[src/rtl/load_store_unit.sv]
// load_store_unit: sub-word load/store unit between EX/MEM and a word-wide
// data memory. Loads are extracted, extended and registered for MEM/WB.
// Word stores write in one cycle; byte/half stores read-modify-write over
// two cycles while stalling the pipeline.
// Optional feature macro: LSU_MISALIGN_TRAP_EN (trap misaligned half/word
// accesses instead of masking the low address bits).
//
// Handshake: a request is taken whenever req_valid=1 in IDLE and rst=0.
// If stall=1 the requester holds the same instruction for exactly one more
// cycle; that cycle's inputs are ignored (the RMW write completes it).
module load_store_unit #(
  parameter int ADR_WIDTH = 32,
  parameter int MEM_AW    = 6
) (
  input  logic                 clk,
  input  logic                 rst,
  input  logic                 req_valid,
  input  logic                 req_read,
  input  logic                 req_write,
  input  logic [1:0]           req_size,
  input  logic                 req_unsigned,
  input  logic [ADR_WIDTH-1:0] req_addr,
  input  logic [31:0]          req_wdata,
  output logic                 stall,
  output logic                 ld_valid,
  output logic [31:0]          ld_data,
  output logic                 misalign,
  output logic                 mem_re,
  output logic                 mem_we,
  output logic [MEM_AW-1:0]    mem_addr,
  output logic [31:0]          mem_wdata,
  input  logic [31:0]          mem_rdata,
  output logic                 dbg_state
);

  typedef enum logic {IDLE = 1'b0, RMW_WR = 1'b1} state_t;

  state_t            state, state_nxt;
  logic [31:0]       merged, merged_q;
  logic [MEM_AW-1:0] rmw_addr_q;
  logic [MEM_AW-1:0] req_waddr;
  logic [7:0]        lane_b;
  logic [15:0]       lane_h;
  logic [31:0]       ld_ext;
  logic              size_word, size_half;
  logic              is_rd, is_wr, mis;
  logic              idle_ok, load_fire, wstore_fire, sstore_fire;
  logic              unused_addr_bits;

  assign unused_addr_bits = ^req_addr[ADR_WIDTH-1:MEM_AW+2];

  assign size_word = req_size[1];
  assign size_half = (req_size == 2'b01);
  assign is_rd     = req_valid & req_read & ~req_write;
  assign is_wr     = req_valid & req_write;
  assign req_waddr = req_addr[MEM_AW+1:2];

`ifdef LSU_MISALIGN_TRAP_EN
  assign mis = (is_rd | is_wr) &
               ((size_half & req_addr[0]) | (size_word & (|req_addr[1:0])));
`else
  assign mis = 1'b0;
`endif

  assign idle_ok     = (state == IDLE) & ~rst & ~mis;
  assign load_fire   = idle_ok & is_rd;
  assign wstore_fire = idle_ok & is_wr & size_word;
  assign sstore_fire = idle_ok & is_wr & ~size_word;

  // Lane extraction and sign/zero extension of the memory word
  always_comb begin
    lane_b = mem_rdata[7:0];
    case (req_addr[1:0])
      2'd0: lane_b = mem_rdata[7:0];
      2'd1: lane_b = mem_rdata[15:8];
      2'd2: lane_b = mem_rdata[23:16];
      2'd3: lane_b = mem_rdata[31:24];
      default: lane_b = mem_rdata[7:0];
    endcase
    lane_h = req_addr[1] ? mem_rdata[31:16] : mem_rdata[15:0];
    if (size_word)
      ld_ext = mem_rdata;
    else if (size_half)
      ld_ext = {{16{~req_unsigned & lane_h[15]}}, lane_h};
    else
      ld_ext = {{24{~req_unsigned & lane_b[7]}}, lane_b};
  end

  // Merge store data into the word read during the first RMW cycle
  always_comb begin
    merged = mem_rdata;
    if (size_half) begin
      if (req_addr[1]) merged[31:16] = req_wdata[15:0];
      else             merged[15:0]  = req_wdata[15:0];
    end else begin
      case (req_addr[1:0])
        2'd0: merged[7:0]   = req_wdata[7:0];
        2'd1: merged[15:8]  = req_wdata[7:0];
        2'd2: merged[23:16] = req_wdata[7:0];
        2'd3: merged[31:24] = req_wdata[7:0];
        default: merged = mem_rdata;
      endcase
    end
  end

  // State register
  always_ff @(posedge clk) begin
    if (rst) state <= IDLE;
    else     state <= state_nxt;
  end

  // Next-state logic
  always_comb begin
    state_nxt = state;
    case (state)
      IDLE:    if (sstore_fire) state_nxt = RMW_WR;
      RMW_WR:  state_nxt = IDLE;
      default: state_nxt = IDLE;
    endcase
  end

  // Memory-side and stall outputs; rst forces all enables low
  always_comb begin
    stall     = 1'b0;
    mem_re    = 1'b0;
    mem_we    = 1'b0;
    mem_addr  = req_waddr;
    mem_wdata = req_wdata;
    if (state == RMW_WR) begin
      mem_we    = ~rst;
      mem_addr  = rmw_addr_q;
      mem_wdata = merged_q;
    end else begin
      mem_re = load_fire | sstore_fire;
      mem_we = wstore_fire;
      stall  = sstore_fire;
    end
  end

  assign dbg_state = state;

  // Latch merged word and address for the RMW write cycle
  always_ff @(posedge clk) begin
    if (rst) begin
      merged_q   <= '0;
      rmw_addr_q <= '0;
    end else if (sstore_fire) begin
      merged_q   <= merged;
      rmw_addr_q <= req_waddr;
    end
  end

  // Register load result and status pulses for MEM/WB
  always_ff @(posedge clk) begin
    if (rst) begin
      ld_valid <= 1'b0;
      ld_data  <= '0;
    end else begin
      ld_valid <= load_fire;
      if (load_fire) ld_data <= ld_ext;
    end
  end

`ifdef LSU_MISALIGN_TRAP_EN
  // One-cycle pulse for a trapped misaligned access
  always_ff @(posedge clk) begin
    if (rst) misalign <= 1'b0;
    else     misalign <= (state == IDLE) & mis;
  end
`else
  assign misalign = 1'b0;
`endif

endmodule

[config.mk]
export PLATFORM = ihp-sg13g2
export DESIGN_NAME = load_store_unit
export DESIGN_NICKNAME = d
export VERILOG_FILES = /design/src/rtl/load_store_unit.sv
export SDC_FILE = /design/constraint.sdc
export NUM_CORES = 1
export LEC_CHECK = 0
export ABC_CLOCK_PERIOD_IN_PS = 2550
export BUFFER_PORTS_ARGS = -buffer_cell sg13g2_buf_4
export CAP_MARGIN = 20
export CORE_MARGIN = 20
export CORE_UTILIZATION = 55
export DETAILED_ROUTE_END_ITERATION = 7
export PLACE_DENSITY = 0.87
export SETUP_SLACK_MARGIN = 0.05
export SLEW_MARGIN = 40
export SYNTH_ARGS = -nofsm -noshare
export SYNTH_HDL_FRONTEND = slang
export SYNTH_SLANG_ARGS = --single-unit
[constraint.sdc]
create_clock -name clk -period 2.55 [get_ports clk]
set_input_delay 0.255 -clock clk [delete_from_list [all_inputs] [get_ports clk]]
set_output_delay 0.255 -clock clk [all_outputs]
set_load 0.01 [all_outputs]
[ihp-sg13g2_excerpts/config.mk]
# Excerpt of ihp-sg13g2/config.mk
# The design's config.mk overrides what is set with ?=.
export DONT_USE_CELLS += \
sg13g2_lgcp_1 \
sg13g2_sighold \
sg13g2_slgcp_1 \
sg13g2_dfrbp_2
export IO_PLACER_V ?= Metal2
export IO_PLACER_H ?= Metal3
export MIN_ROUTING_LAYER    ?= Metal2
export MAX_ROUTING_LAYER    ?= Metal5
[ihp-sg13g2_excerpts/tech.lef]
# Excerpt of ihp-sg13g2/lef/sg13g2_tech.lef
LAYER Metal2
  TYPE ROUTING ;
  DIRECTION VERTICAL ;
  PITCH 0.48 ;
  WIDTH 0.20 ;
END Metal2
LAYER Metal3
  TYPE ROUTING ;
  DIRECTION HORIZONTAL ;
  PITCH 0.42 ;
  WIDTH 0.20 ;
END Metal3
LAYER Metal4
  TYPE ROUTING ;
  DIRECTION VERTICAL ;
  PITCH 0.48 ;
  WIDTH 0.20 ;
END Metal4
LAYER Metal5
  TYPE ROUTING ;
  DIRECTION HORIZONTAL ;
  PITCH 0.42 ;
  WIDTH 0.20 ;
END Metal5
# Excerpt of ihp-sg13g2/lef/sg13g2_stdcell.lef
SITE CoreSite
  CLASS CORE ;
  SIZE 0.48 BY 3.78 ;
END CoreSite
[ihp-sg13g2_excerpts/setRC.tcl]
# Excerpt of ihp-sg13g2/setRC.tcl
# Resistance in kohm and capacitance in pF, per um of wire. Final timing uses extracted values instead.
set_layer_rc -layer Metal2 -resistance 2.53519E-03 -capacitance 1.69121E-04
set_layer_rc -layer Metal3 -resistance 1.54329E-03 -capacitance 1.82832E-04
set_layer_rc -layer Metal4 -resistance 6.31424E-04 -capacitance 1.66454E-04
set_layer_rc -layer Metal5 -resistance 6.84051E-04 -capacitance 8.57431E-05
set_wire_rc -signal -resistance 2.07259E-03 -capacitance 1.73072E-04
set_wire_rc -clock -resistance 2.48603E-03 -capacitance 1.44812E-04
[ihp-sg13g2_excerpts/cells.lib]
/* Parts of the Liberty data used for synthesis and timing (excerpt, values as in the source).
   Cells: for some kinds of gate, the type with the most instances after synthesis of run 1. Some
   cells of the worst setup path after synthesis of run 1 are included. Some of that path's arcs
   have their delay table, with only the index points near the path's slews and loads. Of an arc's
   conditions, only those that set its delay on the path are kept. The other tables are samples, cut
   to their first index points. Everything else is left out. */
/* ihp-sg13g2/lib/sg13g2_stdcell_typ_1p20V_25C.lib */
library (sg13g2_stdcell_typ_1p20V_25C) {
  delay_model : table_lookup;
  capacitive_load_unit (1,pf);
  leakage_power_unit : "1pW";
  time_unit : "1ns";
  voltage_unit : "1V";
  nom_temperature : 25;
  nom_voltage : 1.2;
  operating_conditions (sg13g2_stdcell_typ_1p20V_25C) {
    process : 1;
    temperature : 25;
    voltage : 1.2;
  }
  power_lut_template (POWER_7x7ds1) {
    variable_1 : input_transition_time;
    variable_2 : total_output_net_capacitance;
  }
  lu_table_template (TIMING_DELAY_7x7ds1) {
    variable_1 : input_net_transition;
    variable_2 : total_output_net_capacitance;
  }
  power_lut_template (passive_POWER_7x1ds1) {
    variable_1 : input_transition_time;
  }
  cell (sg13g2_a21oi_1) {
    area : 9.072;
    cell_leakage_power : 114.477;
    pin (Y) {
      direction : "output";
      function : "!((A1*A2)+B1)";
    }
    pin (A1) {
      direction : "input";
      capacitance : 0.00301392;
      rise_capacitance : 0.00298592;
      fall_capacitance : 0.00304192;
    }
    pin (A2) {
      direction : "input";
      capacitance : 0.00304949;
      rise_capacitance : 0.00309582;
      fall_capacitance : 0.00300316;
    }
    pin (B1) {
      direction : "input";
      capacitance : 0.00287829;
      rise_capacitance : 0.0029488;
      fall_capacitance : 0.00280779;
    }
  }
  cell (sg13g2_a21oi_2) {
    area : 14.5152;
    pin (Y) {
      direction : "output";
      function : "!((A1*A2)+B1)";
      timing () {
        related_pin : "A1";
        timing_sense : negative_unate;
        timing_type : combinational;
        cell_fall (TIMING_DELAY_7x7ds1) {
          index_1 ("0.0186, 0.0966");
          index_2 ("0.001, 0.0468");
          values ( \
            "0.0360945, 0.133629", \
            "0.0637239, 0.17566" \
          );
        }
      }
    }
    pin (A1) {
      direction : "input";
      capacitance : 0.00581304;
      rise_capacitance : 0.00575811;
      fall_capacitance : 0.00586796;
    }
    pin (A2) {
      direction : "input";
      capacitance : 0.00608028;
      rise_capacitance : 0.00617136;
      fall_capacitance : 0.0059892;
    }
    pin (B1) {
      direction : "input";
      capacitance : 0.00564011;
      rise_capacitance : 0.00578165;
      fall_capacitance : 0.00549856;
    }
  }
  cell (sg13g2_buf_16) {
    area : 45.36;
    pin (X) {
      direction : "output";
      function : "A";
      timing () {
        related_pin : "A";
        timing_sense : positive_unate;
        timing_type : combinational;
        cell_rise (TIMING_DELAY_7x7ds1) {
          index_1 ("0.0186, 0.0966");
          index_2 ("0.001, 0.3744");
          values ( \
            "0.0559696, 0.129942", \
            "0.09361, 0.168776" \
          );
        }
      }
    }
    pin (A) {
      direction : "input";
      capacitance : 0.0170499;
      rise_capacitance : 0.0173358;
      fall_capacitance : 0.016764;
    }
  }
  cell (sg13g2_dfrbpq_1) {
    area : 48.9888;
    cell_leakage_power : 510.516;
    pin (Q) {
      direction : "output";
      function : "IQ";
    }
    pin (CLK) {
      direction : "input";
      capacitance : 0.00276968;
      rise_capacitance : 0.00296935;
      fall_capacitance : 0.00253673;
      internal_power () {
        rise_power (passive_POWER_7x1ds1) {
          index_1 ("0.0186, 0.0966, 0.174");
          values ( \
            "0.0110468, 0.0106605, 0.0106869" \
          );
        }
      }
    }
    pin (D) {
      direction : "input";
      capacitance : 0.00141962;
      rise_capacitance : 0.00140953;
      fall_capacitance : 0.00142972;
    }
    pin (RESET_B) {
      direction : "input";
      capacitance : 0.00508666;
      rise_capacitance : 0.00509659;
      fall_capacitance : 0.00507838;
    }
    ff (IQ,IQN) {
      clear : "RESET_B'";
      clocked_on : "CLK";
      next_state : "D";
    }
  }
  cell (sg13g2_inv_1) {
    area : 5.4432;
    cell_leakage_power : 63.0032;
    pin (Y) {
      direction : "output";
      function : "!(A)";
    }
    pin (A) {
      direction : "input";
      capacitance : 0.00286745;
      rise_capacitance : 0.0029192;
      fall_capacitance : 0.00281571;
    }
  }
  cell (sg13g2_mux2_1) {
    area : 18.144;
    cell_leakage_power : 246.339;
    pin (X) {
      direction : "output";
      function : "(!S*A0)+(S*A1)";
      internal_power () {
        related_pin : "S";
        rise_power (POWER_7x7ds1) {
          index_1 ("0.0186, 0.0966, 0.174");
          index_2 ("0.001, 0.0234, 0.039");
          values ( \
            "0.00907677, 0.00945737, 0.00948487", \
            "0.00898543, 0.00934673, 0.00940513", \
            "0.00895423, 0.00924473, 0.00930633" \
          );
        }
      }
    }
    pin (A0) {
      direction : "input";
      capacitance : 0.00278055;
      rise_capacitance : 0.00282301;
      fall_capacitance : 0.00273808;
    }
    pin (A1) {
      direction : "input";
      capacitance : 0.00288461;
      rise_capacitance : 0.0029269;
      fall_capacitance : 0.00284232;
    }
    pin (S) {
      direction : "input";
      capacitance : 0.00505031;
      rise_capacitance : 0.00509659;
      fall_capacitance : 0.00500403;
    }
  }
  cell (sg13g2_mux4_1) {
    area : 38.1024;
    pin (X) {
      direction : "output";
      function : "(A0*(!S0*!S1))+(A1*(S0*!S1))+(A2*(!S0*S1))+(A3*(S0*S1))";
      timing () {
        related_pin : "S0";
        timing_sense : negative_unate;
        timing_type : combinational;
        when : "(A2 * !A3 * S1)";
        cell_fall (TIMING_DELAY_7x7ds1) {
          index_1 ("0.0186, 0.0966");
          index_2 ("0.001, 0.0234");
          values ( \
            "0.194835, 0.275779", \
            "0.234428, 0.315231" \
          );
        }
      }
    }
    pin (A0) {
      direction : "input";
      capacitance : 0.0027824;
      rise_capacitance : 0.00282588;
      fall_capacitance : 0.00273892;
    }
    pin (A1) {
      direction : "input";
      capacitance : 0.00275974;
      rise_capacitance : 0.00280055;
      fall_capacitance : 0.00271894;
    }
    pin (A2) {
      direction : "input";
      capacitance : 0.00278105;
      rise_capacitance : 0.0028228;
      fall_capacitance : 0.0027393;
    }
    pin (A3) {
      direction : "input";
      capacitance : 0.00284281;
      rise_capacitance : 0.00288339;
      fall_capacitance : 0.00280222;
    }
    pin (S0) {
      direction : "input";
      capacitance : 0.00824878;
      rise_capacitance : 0.00983066;
      fall_capacitance : 0.0066669;
    }
    pin (S1) {
      direction : "input";
      capacitance : 0.00501805;
      rise_capacitance : 0.0050733;
      fall_capacitance : 0.0049628;
    }
  }
  cell (sg13g2_nor2b_1) {
    area : 9.072;
    pin (Y) {
      direction : "output";
      function : "!(A+!B_N)";
      timing () {
        related_pin : "B_N";
        timing_sense : positive_unate;
        timing_type : combinational;
        cell_fall (TIMING_DELAY_7x7ds1) {
          index_1 ("0.0186, 0.0966, 0.174");
          index_2 ("0.001, 0.0234");
          values ( \
            "0.0589287, 0.112919", \
            "0.0923238, 0.147495", \
            "0.113054, 0.169206" \
          );
        }
      }
    }
    pin (A) {
      direction : "input";
      capacitance : 0.00292348;
      rise_capacitance : 0.00299738;
      fall_capacitance : 0.00284958;
    }
    pin (B_N) {
      direction : "input";
      capacitance : 0.00226593;
      rise_capacitance : 0.00229613;
      fall_capacitance : 0.00223574;
    }
  }
  cell (sg13g2_o21ai_1) {
    area : 9.072;
    cell_leakage_power : 126.64;
    pin (Y) {
      direction : "output";
      function : "!((A1+A2)*B1)";
      timing () {
        related_pin : "A1";
        timing_sense : negative_unate;
        timing_type : combinational;
        cell_rise (TIMING_DELAY_7x7ds1) {
          index_1 ("0.0186, 0.0966, 0.174");
          index_2 ("0.001, 0.0234");
          values ( \
            "0.0668415, 0.223627", \
            "0.0953483, 0.256032", \
            "0.113884, 0.283765" \
          );
        }
      }
    }
    pin (A1) {
      direction : "input";
      capacitance : 0.00337155;
      rise_capacitance : 0.00346418;
      fall_capacitance : 0.00327892;
    }
    pin (A2) {
      direction : "input";
      capacitance : 0.0033406;
      rise_capacitance : 0.00352754;
      fall_capacitance : 0.00315366;
    }
    pin (B1) {
      direction : "input";
      capacitance : 0.00320963;
      rise_capacitance : 0.00329962;
      fall_capacitance : 0.00311964;
    }
  }
}
# Word level (Yosys, flattened, before mapping)
# Index checks and enable logic that the tools add are counted.
# Widths: inputs -> output; s select.
[word_totals]
regBits = 72
memories = 0
romBits = 0
elab_cells = 44
ramBits = 0
out_inout_bits = 76
latchBits = 0
inputBits = 104
[op_classes]
n_eq_ne = 4
n_bitwise = 16
mux = 18
n_addsub = 0
multipliers = 0
n_reduce_logical = 1
div_mod_pow = 0
n_lt_le_gt_ge = 0
shift = 0
[op_table]
columns = ["cell", "count"]
rows = [
  ["$mux 32", 4],
  ["$mux 16", 3],
  ["$mux 8", 4],
  ["$pmux 8 s4", 1],
  ["$and 1x1->1", 10],
  ["$mux 6", 1],
  ["$not 1->1", 5],
  ["$eq 2x1->1 const B", 2],
  ["$eq 2x2->1 const B", 2],
  ["$mux 1", 4],
  ["$logic_not 2->1", 1],
  ["$pmux 1 s2", 1],
  ["$or 1x1->1", 1],
]

# Depth between registers and ports, before layout
# Gate-level depths: netlist of run 1.
[depth]
depth_word = 6
depth_mapped = 8

# Worst setup path before layout of run 1
# OpenSTA, ideal clock, no wires.
[synth_path]
path_kind = "input port to flip-flop"
start = "in req_addr[1]"
end = "reg ld_data[19]"
required_time_ps = 2427
cell_stages = 7
setup_ps = 123
path_slack_ps = 1459
n_path_buf = 3
arrival_time_ps = 968
cell_sequence = "buf_16 -> mux4_1 -> nor2b_1 -> o21ai_1 -> buf_8 -> buf_16 -> a21oi_2"
[synth_between]
elab_chain_len = 5
word_cells_on_any_way = 10
cone_classes = "eq/ne (3); mux (4); bitwise (2); reduce/logical (1)"
[synth_rtl]
columns = ["element", "line", "text"]
rows = [
  ["from (decl)", "22", "input logic [ADR_WIDTH-1:0] req_addr,"],
  ["$eq 2x2->1 (tied with other cells)", "73", "case (req_addr[1:0])"],
  ["$pmux 8 s4", "73", ""],
  ["$and 1x1->1", "86", "ld_ext = {{24{~req_unsigned & lane_b[7]}}, lane_b};"],
  ["$mux 32 (*)", "83", "else if (size_half)"],
  ["$mux 32 (*)", "81", "if (size_word)"],
  ["to (signal assigned)", "160", "if (load_fire) ld_data <= ld_ext;"],
  ["to (decl)", "26", "output logic [31:0] ld_data,"],
]
# Every way passes the cells marked *; elsewhere a longest branch is shown, timed or not.
# A chain may end at the register's enable or synchronous reset.

# Worst setup path after layout of run 1
[layout_path]
start = "reg state, in the netlist dbg_state"
end = "out mem_wdata[28]"
[layout_between]
elab_chain_len = 1
[layout_rtl]
columns = ["element", "line", "text"]
rows = [
  ["from (decl)", "38", "state_t state, state_nxt;"],
  ["from (signal assigned)", "109", "else state <= state_nxt;"],
  ["$mux 32", "129", "if (state == RMW_WR) begin"],
  ["to (decl)", "31", "output logic [31:0] mem_wdata,"],
]
# Every way passes these cells.

# Cells and area after synthesis of run 1, for the excerpt's cell types
[synth_cell_usage]
columns = ["lib_cell", "count", "area_um2"]
rows = [
  ["o21ai_1", 90, 816.5],
  ["a21oi_1", 77, 698.5],
  ["dfrbpq_1", 72, 3527.2],
  ["mux2_1", 61, 1106.8],
  ["inv_1", 29, 157.9],
  ["a21oi_2", 12, 174.2],
  ["buf_16", 2, 90.7],
  ["nor2b_1", 2, 18.1],
  ["mux4_1", 1, 38.1],
  ["other types (22)", 159, 1603.3],
  ["all cells", 505, 8231.3],
]

# Cell delays on the worst setup path before layout of run 1
# OpenSTA, ideal clock, no wires.
[synth_launch]
path_kind = "input port to flip-flop"
input_arrival_ns = 0.2550
[synth_arcs]
columns = ["lib_cell", "pins", "edge_in_out", "input_transition_ns", "fanout", "load_cap_pF", "cell_delay_ns"]
rows = [
  ["buf_16", "A->X", "rise->rise", 0.0000, 10, 0.0479, 0.0562],
  ["mux4_1", "S0->X", "rise->fall", 0.0250, 3, 0.0076, 0.2218],
  ["nor2b_1", "B_N->Y", "fall->fall", 0.0524, 1, 0.0033, 0.0790],
  ["o21ai_1", "A1->Y", "fall->rise", 0.0255, 1, 0.0087, 0.1234],
  ["buf_8", "A->X", "rise->rise", 0.1250, 7, 0.0354, 0.1165],
  ["buf_16", "A->X", "rise->rise", 0.0356, 10, 0.0576, 0.0754],
  ["a21oi_2", "A1->Y", "rise->fall", 0.0289, 1, 0.0014, 0.0407],
]
[synth_path_end]
arrival_time_ns = 0.9680
required_time_ns = 2.4272
path_slack_ns = 1.4592

==> results_dict.tcl, run 1 <==
set metrics [dict create \
    outcome "finished, violations left" \
    violations_in_the_final_reports "fanout limit" \
    hpwl_detailed_mm 18.4 \
    final_net_count 863 \
    hold_path_class "primary input to flop" \
    fmaxAchievable_ghz 0.507 \
    initial_core_util_pct 57.6 \
    cts_hold_buffers 0 \
    slew_violations 0 \
    register_area_mm2 0.00353 \
    drt_first_iter_violations 407 \
    remaining_antenna_violation_count_after_routing 0 \
    dieHeight_um 162 \
    clock-sinks 72 \
    sw_frac_of_total_pct 18.8 \
    layout_common_cells "155 x sg13g2_buf_4, 90 x sg13g2_o21ai_1, 77 x sg13g2_a21oi_1" \
    syn_to_final_growth_pct 36.4 \
    combined_area_of_the_multi_input_logic_cells_mm2 0.00387 \
    wl_mm 21.9 \
    power_per_cell_area_mw_per_mm2 247 \
    endpoint_kind "output port" \
    layout.cells.most_common "sg13g2_buf_4" \
    timing.final.hold_violations 0 \
    detail_route.first_pass.iterations 4 \
    via_count_of_the_first_global_routing_pass 4552 \
    tritoncts "done" \
    die-width_um 162 \
    grt_first_pass_wirelength_mm 32.6 \
    required_time_reported_for_the_critical_path_endpoint_ns 2.30 \
    cts_setup_buffers 0 \
    num_antenna_cells 0 \
    max-cap-violations 0 \
    cp-start-kind "flop" \
    vias 4626 \
    ys_seq_elements 72 \
    placeableCoreArea_mm2 0.0143 \
    design_power_total_mw 2.78 \
    number_of_cells_produced_by_synthesis 505 \
    post-route-min-period_ns 1.97 \
    drt_drc_violations_left 0 \
    setup.worst_path.class "flop to output port" \
    syn-cell-area_mm2 0.00823 \
    critPathArrivalTime_ns 1.72 \
    cts.reportedPaths.clkPinSlew_ns 0.03 \
    clockBufferDepth 2 \
    ys_types 31 \
    gpl.final_weighted_congestion 0.576 \
    path_cells "buf_2 > buf_1 > buf_1 > buf_1 > mux2_1 > buf_4" \
    total_switching_power_mw 0.523 \
    seqPwrFrac_pct 57.2 \
    internal_power_mw 2.25 \
    number_of_max_fanout_violations_in_the_final_report 1 \
    path_common_cell "sg13g2_buf_1" \
    via_per_inst 6.05 \
    die_area_mm2 0.0264 \
    tapCellCount 0 \
    lkg_pwr_nw 287 \
    crit_slowest_cell "sg13g2_buf_1" \
    slowest_delay_ns 0.27 \
    drt-metal2-wl_mm 11.1 \
    proportion_of_power_drawn_by_the_clock_network_pct 28.7 \
    critical_path_peak_fanout 8 \
    cts-htree-levels 4 \
    design.portCount 180 \
    vdd_drop_max_v 0.00353 \
    nFillCells 575 \
    grt-ovfl-total 0 \
    setup_repair_after_global_routing_missed_its_margin "false" \
    finalSetupViolCount 0 \
    grt_start_max_net_pins 17 \
    power.combinational.fraction_pct 14.1 \
    timing.setup.tns_ns 0 \
    clock_latency_ns 0.33 \
    finalClockSkew_ns 0.00666 \
    relSlewSlack_pct 82.5 \
    ys_seq_area_share_pct 42.9 \
    std_cell_rows 31 \
    yosysWarningCount 1 \
    metal4WireLength_mm 1.34 \
    grt_util_all_layers_pct 11.1 \
    metal3_wirelength_mm 9.47 \
    postSynthAreaPerCell_um2 16.3 \
    drt-wirelength-per-cell_um 28.7 \
    antenna_found_initial 0 \
    final_layout_size_suffix_gt1_share_pct 24.6 \
    clk_tree_root_cell "sg13g2_buf_4" \
    worstMarginPinSlew_ns 0.438 \
    numCtsBuffers 17 \
    final_min_period_over_clock_period_pct 77.4 \
    port_buffer_count 154 \
    post_cts_resized 0 \
]
## sequential cells by signal (all words and copies together), names as in the netlist
register	flops
rmw_addr_q	6
merged_q	32
dbg_state	1
ld_valid	1
ld_data	32
## Yosys cell counts
master | n | area share (%)
sg13g2_inv_1 | 29 | 1.9
sg13g2_inv_4 | 3 | 0.40
sg13g2_nand3b_1 | 2 | 0.31
sg13g2_nor2_1 | 9 | 0.79
sg13g2_nand3_1 | 8 | 0.88
sg13g2_o21ai_1 | 90 | 9.9
sg13g2_nand2_1 | 24 | 2.1
sg13g2_a21oi_2 | 12 | 2.1
sg13g2_buf_4 | 11 | 1.9
sg13g2_or2_1 | 9 | 0.99
sg13g2_buf_16 | 2 | 1.1
sg13g2_a221oi_1 | 8 | 1.4
sg13g2_a22oi_1 | 16 | 2.1
sg13g2_or3_1 | 1 | 0.15
sg13g2_mux2_1 | 61 | 13
sg13g2_buf_8 | 5 | 1.4
sg13g2_and3_1 | 1 | 0.15
sg13g2_tielo | 1 | 0.088
sg13g2_a21oi_1 | 77 | 8.5
sg13g2_nor4_1 | 1 | 0.13
sg13g2_nor3_1 | 2 | 0.22
sg13g2_dfrbpq_1 | 72 | 43
sg13g2_buf_2 | 14 | 1.5
sg13g2_and2_1 | 9 | 0.99
sg13g2_nor2b_1 | 2 | 0.22
sg13g2_a21o_1 | 7 | 1.1
sg13g2_nand2b_2 | 1 | 0.18
sg13g2_nand2b_1 | 8 | 0.88
sg13g2_tiehi | 1 | 0.088
sg13g2_buf_1 | 18 | 1.6
sg13g2_mux4_1 | 1 | 0.46
## critical path, delay by kind of cell (launching register included)
kind,cells,cell delay [ns]
muxes,1,0.24
buffers and inverters,5,0.90
DFF,1,0.25
## power by group through the flow
stage | clock network, mW | logic [mW] | registers (mW)
after floorplan | 0 | 0.198 | 1.60
after global placement | 0 | 0.375 | 1.60
after detailed placement | 0 | 0.385 | 1.60
after CTS | 0.806 | 0.388 | 1.59
after global routing | 0.856 | 0.420 | 1.59
final | 0.796 | 0.392 | 1.59
## worst paths after layout
path / from / end / slack, ns / cells past startpoint
setup reg to reg: dbg_state / merged_q[23] / 1.09 / 8
setup / recovery: dbg_state / mem_wdata[28] / 0.58 / 6
hold reg to reg: ld_data[12] / ld_data[12] / 0.30 / 2
hold / removal: req_addr[6] / rmw_addr_q[4] / 0.1 / 3
## routing by layer
layer | share of wire [%] | global-route usage, %
Metal5 | 0.068 | 0
Metal3 | 43 | 16.9
Metal2 | 51 | 28.3
Metal4 | 6.1 | 0.782
## final cells by class
class	instances	area share (%)
Clock inverter	8	0.388
Sequential cell	72	31.4
Multi-Input combinational cell	349	34.5
Inverter	32	1.70
Clock buffer	17	3.49
Tie cell	73	4.72
Timing Repair Buffer	214	23.8
## cell families (layout without fill, tap and decap cells)
family,Yosys count,after routing,share of synthesized area [%]
buffers and inverters,82,271,9.92
muxes,62,62,13.9
and+or+nand+nor,77,77,8.02
AOI/OAI and AO/OA,210,210,25.1
DFF,72,72,42.9
other,2,73,0.176
## stage by stage
stage | util [%] | setup slack [ns] | hold slack [ns] | area [um^2] | instances
2_1_floorplan | - | 1.46 | 0.274 | 8750 | 576
3_5_place_dp | 75.6 | 0.926 | 0.289 | 10800 | 740
5_1_grt | 78.6 | 0.459 | 0.0796 | 11200 | 765
4_1_cts | 78.6 | 0.566 | 0.0866 | 11200 | 765
3_3_place_gp | 75.6 | 0.995 | 0.285 | 10800 | 740
6_report | 78.6 | 0.576 | 0.0995 | 11200 | 765
(Power assumes the default switching activity.)
==> run 2: changes to the inputs <==
--- a/config.mk
+++ b/config.mk
@@ -5,13 +5,14 @@
 export SDC_FILE = /design/constraint.sdc
 export NUM_CORES = 1
 export LEC_CHECK = 0
-export ABC_CLOCK_PERIOD_IN_PS = 2550
+export ABC_AREA = 1
+export ABC_CLOCK_PERIOD_IN_PS = 2000
 export BUFFER_PORTS_ARGS = -buffer_cell sg13g2_buf_4
 export CAP_MARGIN = 20
 export CORE_MARGIN = 20
-export CORE_UTILIZATION = 55
+export CORE_UTILIZATION = 52
 export DETAILED_ROUTE_END_ITERATION = 7
-export PLACE_DENSITY = 0.87
+export PLACE_DENSITY = 0.83
 export SETUP_SLACK_MARGIN = 0.05
 export SLEW_MARGIN = 40
 export SYNTH_ARGS = -nofsm -noshare
==> constraint.sdc (replaced) <==
create_clock -name clk -period 2 [get_ports clk]
set_input_delay 0.2 -clock clk [delete_from_list [all_inputs] [get_ports clk]]
set_output_delay 0.2 -clock clk [all_outputs]
set_load 0.01 [all_outputs]
==> results_dict.tcl, run 2 <==
set metrics [dict create \
    outcome "finished, violations left" \
    violations_in_the_final_reports "fanout limit" \
    via_per_inst 5.91 \
    critPathArrivalTime_ns 1.48 \
    slew_violations 0 \
    worstMarginPinSlew_ns 0.335 \
    final_layout_size_suffix_gt1_share_pct 22.2 \
    ys_types 25 \
    cts-htree-levels 4 \
    die-width_um 166 \
    fmaxAchievable_ghz 0.595 \
    grt-ovfl-total 0 \
    synth_top_area_share_pct 42.7 \
    placeableCoreArea_mm2 0.0152 \
    dp_slack_ns 0.480 \
    std_cell_rows 32 \
    ys_seq_area_share_pct 42.7 \
    final_critical_path_setup_slack_ns 0.318 \
    number_of_cells_produced_by_synthesis 609 \
    drt-metal2-wl_mm 12.2 \
    critical_path_peak_fanout 8 \
    lkg_pwr_nw 312 \
    post_cts_resized 0 \
    port_buffer_count 154 \
    netlist_top_cells_area "sg13g2_dfrbpq_1 43%, sg13g2_a21oi_1 14%, sg13g2_o21ai_1 12%" \
    gpl.final_weighted_congestion 0.582 \
    number_of_max_fanout_violations_in_the_final_report 1 \
    layout_common_cells "155 x sg13g2_buf_4, 128 x sg13g2_a21oi_1, 109 x sg13g2_o21ai_1" \
    tritoncts "done" \
    cts_setup_buffers 0 \
    clock_latency_ns 0.33 \
    cts_hold_buffers 0 \
    clk_tree_root_cell "sg13g2_buf_4" \
    max-cap-violations 0 \
    tapCellCount 0 \
    post-route-min-period_ns 1.68 \
    detail_route.first_pass.iterations 5 \
    drt_first_iter_violations 483 \
    setup.worst_path.class "flop to output port" \
    ys_seq_elements 72 \
    timing.setup.tns_ns 0 \
    hpwl_detailed_mm 19.5 \
    finalSetupViolCount 0 \
    grt_util_all_layers_pct 11.3 \
    finalClockSkew_ns 0.00444 \
    metal3_wirelength_mm 9.54 \
    vias 5183 \
    cp-start-kind "flop" \
    setup_repair_after_global_routing_missed_its_margin "false" \
    hold_path_class "primary input to flop" \
    metal4WireLength_mm 1.43 \
    postSynthAreaPerCell_um2 13.6 \
    yosysWarningCount 1 \
    endpoint_kind "output port" \
    top_signal_layer_used "Metal5" \
    syn_to_final_growth_pct 39.4 \
    final_min_period_over_clock_period_pct 84.1 \
    dominantRegCellSynth "sg13g2_dfrbpq_1" \
    final_net_count 975 \
    required_time_reported_for_the_critical_path_endpoint_ns 1.80 \
    timing.final.hold_violations 0 \
    die_area_mm2 0.0276 \
    largestRegisters "ld_data (32), merged_q (32), rmw_addr_q (6)" \
    drt_drc_violations_left 0 \
    antenna_found_initial 0 \
    relSlewSlack_pct 86.6 \
    power_per_cell_area_mw_per_mm2 308 \
    syn-cell-area_mm2 0.00827 \
    dieHeight_um 166 \
    layout.cells.most_common "sg13g2_buf_4" \
    synth_top_cells_by_count "128 x sg13g2_a21oi_1, 109 x sg13g2_o21ai_1, 96 x sg13g2_nand2_1" \
    cts.reportedPaths.clkPinSlew_ns 0.04 \
    via_count_of_the_first_global_routing_pass 5007 \
    num_antenna_cells 0 \
    yosys.cell_count.top_type "sg13g2_a21oi_1" \
    wl_mm 23.3 \
    grt_first_pass_wirelength_mm 35.2 \
    clockBufferDepth 2 \
    initial_core_util_pct 54.4 \
    design.portCount 180 \
    drt-wirelength-per-cell_um 26.5 \
    synth_largest_area_cell "sg13g2_dfrbpq_1" \
    min_delay_path_depth 2 \
    remaining_antenna_violation_count_after_routing 0 \
    numCtsBuffers 17 \
    vdd_drop_max_v 0.00813 \
    grt_start_max_net_pins 17 \
    reg2regPathDepth 8 \
    clock-sinks 72 \
]
-- run 2: cell count changes after synthesis, moves of 10 or more --
| cell | delta |
|---|---|
| sg13g2_a21oi_1 | +51 |
| sg13g2_buf_1 | +15 |
| sg13g2_buf_4 | -10 |
| sg13g2_inv_1 | +21 |
| sg13g2_mux2_1 | -40 |
| sg13g2_nand2_1 | +72 |
| sg13g2_nand3_1 | +10 |
| sg13g2_o21ai_1 | +19 |
-- run 2: path summary, 6_finish.rpt --
check,start,endpoint,slack [ns]
setup / recovery,dbg_state,mem_re,0.32
hold / removal,req_size[1],dbg_state,0.03
setup reg to reg,dbg_state,merged_q[11],0.53
hold reg to reg,rmw_addr_q[1],rmw_addr_q[1],0.29
-- run 2: cell type report --
type / instances / area, um^2
Timing Repair Buffer: 219 / 2730
Inverter: 55 / 316
Sequential cell: 72 / 3530
Fill cell: 713 / 3680
Clock inverter: 8 / 43.5
Multi-Input combinational cell: 433 / 4000
Tie cell: 73 / 530
Clock buffer: 17 / 392
-- run 2: kinds of logic after synthesis --
kind of cell           share of synthesized area, %
AOI/OAI and AO/OA                              28.7
muxes                                          4.61
and+or+nand+nor                                15.0
buffers and inverters                          8.84
DFF                                            42.7
other                                         0.176
-- run 2: critical path, cell delays in order, from the launching register on --
cell             delay (ns)
sg13g2_dfrbpq_1        0.21
sg13g2_inv_1           0.06
sg13g2_nand3_1         0.15
sg13g2_nor3_1          0.25
sg13g2_inv_2           0.18
sg13g2_buf_1           0.15
sg13g2_nand2_1         0.05
sg13g2_buf_4           0.10
-- run 2: metal layers --
| layer | GRT usage [%] | up-vias |
|---|---|---|
| Metal4 | 0.179 | 4 |
| Metal3 | 16.1 | 221 |
| Metal5 | 0 | - |
| Metal2 | 30.7 | 2385 |
| Metal1 | - | 2573 |
-- run 2: stage by stage --
step	cells	cell area [um^2]	power, mW	hold slack [ns]	utilization [%]
2_1_floorplan	680	8780	2.28	0.269	-
3_3_place_gp	852	11100	2.52	0.282	72.9
3_5_place_dp	852	11100	2.53	0.285	72.9
4_1_cts	877	11500	3.56	0.0156	75.8
5_1_grt	877	11500	3.67	0.00656	75.8
6_report	877	11500	3.55	0.0328	75.8
-- run 2: report_power, final --
| part | switching, mW | internal [mW] | total, mW |
|---|---|---|---|
| Clock | 0.415 | 0.614 | 1.03 |
| Sequential | 0.0171 | 2.01 | 2.02 |
| Combinational | 0.269 | 0.229 | 0.498 |
==> run 3: changes to the inputs <==
--- a/config.mk
+++ b/config.mk
@@ -6,7 +6,7 @@
 export NUM_CORES = 1
 export LEC_CHECK = 0
 export ABC_AREA = 1
-export ABC_CLOCK_PERIOD_IN_PS = 2000
+export ABC_CLOCK_PERIOD_IN_PS = 1600
 export BUFFER_PORTS_ARGS = -buffer_cell sg13g2_buf_4
 export CAP_MARGIN = 20
 export CORE_MARGIN = 20
==> constraint.sdc (replaced) <==
create_clock -name clk -period 1.6 [get_ports clk]
set_input_delay 0.16 -clock clk [delete_from_list [all_inputs] [get_ports clk]]
set_output_delay 0.16 -clock clk [all_outputs]
set_load 0.01 [all_outputs]
==> results_dict.tcl, run 3 (same netlist as run 2, synthesis figures left out) <==
set metrics [dict create \
    outcome "finished, violations left" \
    violations_in_the_final_reports "fanout limit" \
    final_min_period_over_clock_period_pct 94.2 \
    critical_path_peak_fanout 6 \
    drt-wirelength-per-cell_um 26.5 \
    design.portCount 180 \
    grt_first_pass_wirelength_mm 35.0 \
    via_count_of_the_first_global_routing_pass 5056 \
    tritoncts "done" \
    final_layout_size_suffix_gt1_share_pct 24.2 \
    placedInstanceArea_mm2 0.0112 \
    relSlewSlack_pct 86.2 \
    syn_to_final_growth_pct 41.7 \
    clock_latency_ns 0.34 \
    metal3_wirelength_mm 9.81 \
    wl_mm 23.5 \
    placedCellCount 856 \
    finalInstanceArea_mm2 0.0117 \
    layout_common_cells "157 x sg13g2_buf_4, 128 x sg13g2_a21oi_1, 109 x sg13g2_o21ai_1" \
    gpl.final_weighted_congestion 0.582 \
    grt_start_max_net_pins 17 \
    clk_tree_root_cell "sg13g2_buf_4" \
    grt-ovfl-total 0 \
    vdd_drop_max_v 0.00906 \
    placeableCoreArea_mm2 0.0152 \
    path_cells "inv_1 > nand3_1 > buf_4 > nor3_2 > buf_2 > inv_2 > buf_2 > nand2_1 > buf_4" \
    drt_first_iter_violations 405 \
    worstMarginPinSlew_ns 0.346 \
    initial_core_util_pct 54.4 \
    nFillCells 697 \
    antenna_found_initial 0 \
    cts.reportedPaths.clkPinSlew_ns 0.04 \
    num_antenna_cells 0 \
    final_net_count 984 \
    cp-start-kind "flop" \
    std_cell_rows 32 \
    hpwl_detailed_mm 19.2 \
    power_per_cell_area_mw_per_mm2 382 \
    timing.final.hold_violations 0 \
    tapCellCount 0 \
    slowest_delay_ns 0.19 \
    drt_drc_violations_left 0 \
    required_time_reported_for_the_critical_path_endpoint_ns 1.44 \
    design_power_total_mw 4.47 \
    lkg_pwr_nw 308 \
    crit_slowest_cell "sg13g2_dfrbpq_1" \
    endpoint_kind "output port" \
    post-route-min-period_ns 1.51 \
    via_per_inst 5.84 \
    max-cap-violations 0 \
    number_of_max_fanout_violations_in_the_final_report 1 \
    port_buffer_count 154 \
    numCtsBuffers 17 \
    finalClockSkew_ns 0.00221 \
    critPathArrivalTime_ns 1.35 \
    detail_route.first_pass.iterations 5 \
    die_area_mm2 0.0276 \
    final_critical_path_setup_slack_ns 0.0931 \
    clockBufferDepth 2 \
    vias 5174 \
    finalSetupViolCount 0 \
    setup.worst_path.class "flop to output port" \
    clock-sinks 72 \
    slew_violations 0 \
    remaining_antenna_violation_count_after_routing 0 \
    post_layout_nonfiller_instances 886 \
    dp_slack_ns 0.205 \
    fin_util_pct 77.0 \
    fmaxAchievable_ghz 0.664 \
    layout.cells.most_common "sg13g2_buf_4" \
    cts-htree-levels 4 \
    dieHeight_um 166 \
    setup_repair_after_global_routing_missed_its_margin "true" \
    drt-metal2-wl_mm 12.3 \
    largestRegisters "ld_data (32), merged_q (32), rmw_addr_q (6)" \
    metal4WireLength_mm 1.35 \
    die-width_um 166 \
    grt_util_all_layers_pct 11.2 \
    hold_path_class "primary input to flop" \
]
[run 3: path summary, 6_finish.rpt]
check                start             to  slack (ns)  cells after the start
max              dbg_state         mem_re        0.09                      9
max reg2reg      dbg_state     ld_data[9]        0.28                     10
min           req_wdata[5]    merged_q[5]        0.02                      3
min reg2reg  rmw_addr_q[1]  rmw_addr_q[1]        0.30                      2
[run 3: what timing repair did]
action / in CTS / in global routing
setup buffers: 2 / 1
resized for setup: 4 / 12
hold buffers: 1 / 1
endpoints found under the setup margin: 11 / 19
pin swaps: 0 / 2
hold endpoints to repair: 1 / 1
[run 3: routing by layer]
metal / vias up / track usage [%] / share of wire (%)
Metal1: 2583 / - / -
Metal4: 3 / 0.211 / 5.8
Metal3: 205 / 16.4 / 42
Metal5: - / 0 / 0.072
Metal2: 2383 / 29.7 / 52
[run 3: stage by stage]
stage / hold WS, ns / TNS, ns
6_report: 0.0154 / 0
5_1_grt: 0.00335 / -0.0140
4_1_cts: 0.00185 / 0
3_5_place_dp: 0.289 / 0
3_3_place_gp: 0.279 / 0
2_1_floorplan: 0.269 / 0
[run 3: report_power, final]
group          internal [mW]  total [mW]  switching (mW)
Combinational          0.297       0.639           0.341
Sequential              2.51        2.53          0.0209
Clock                  0.769        1.30           0.535
Total                   3.57        4.47           0.897
[run 3: layout make-up]
type | count | area (um^2) | area share [%]
clock buffers | 17 | 392 | 3.35
clock inverters | 8 | 43.5 | 0.372
inverters | 55 | 321 | 2.74
multi-input cells | 433 | 4010 | 34.2
flip-flops and latches | 72 | 3530 | 30.1
tie cells | 73 | 530 | 4.52
repair buffers | 228 | 2890 | 24.7
[run 3: critical path: cells and delay by family, from the launching register on]
kind          cells  cell delay (ns)
buf+inv           6             0.59
simple gates      3             0.24
flops             1             0.19
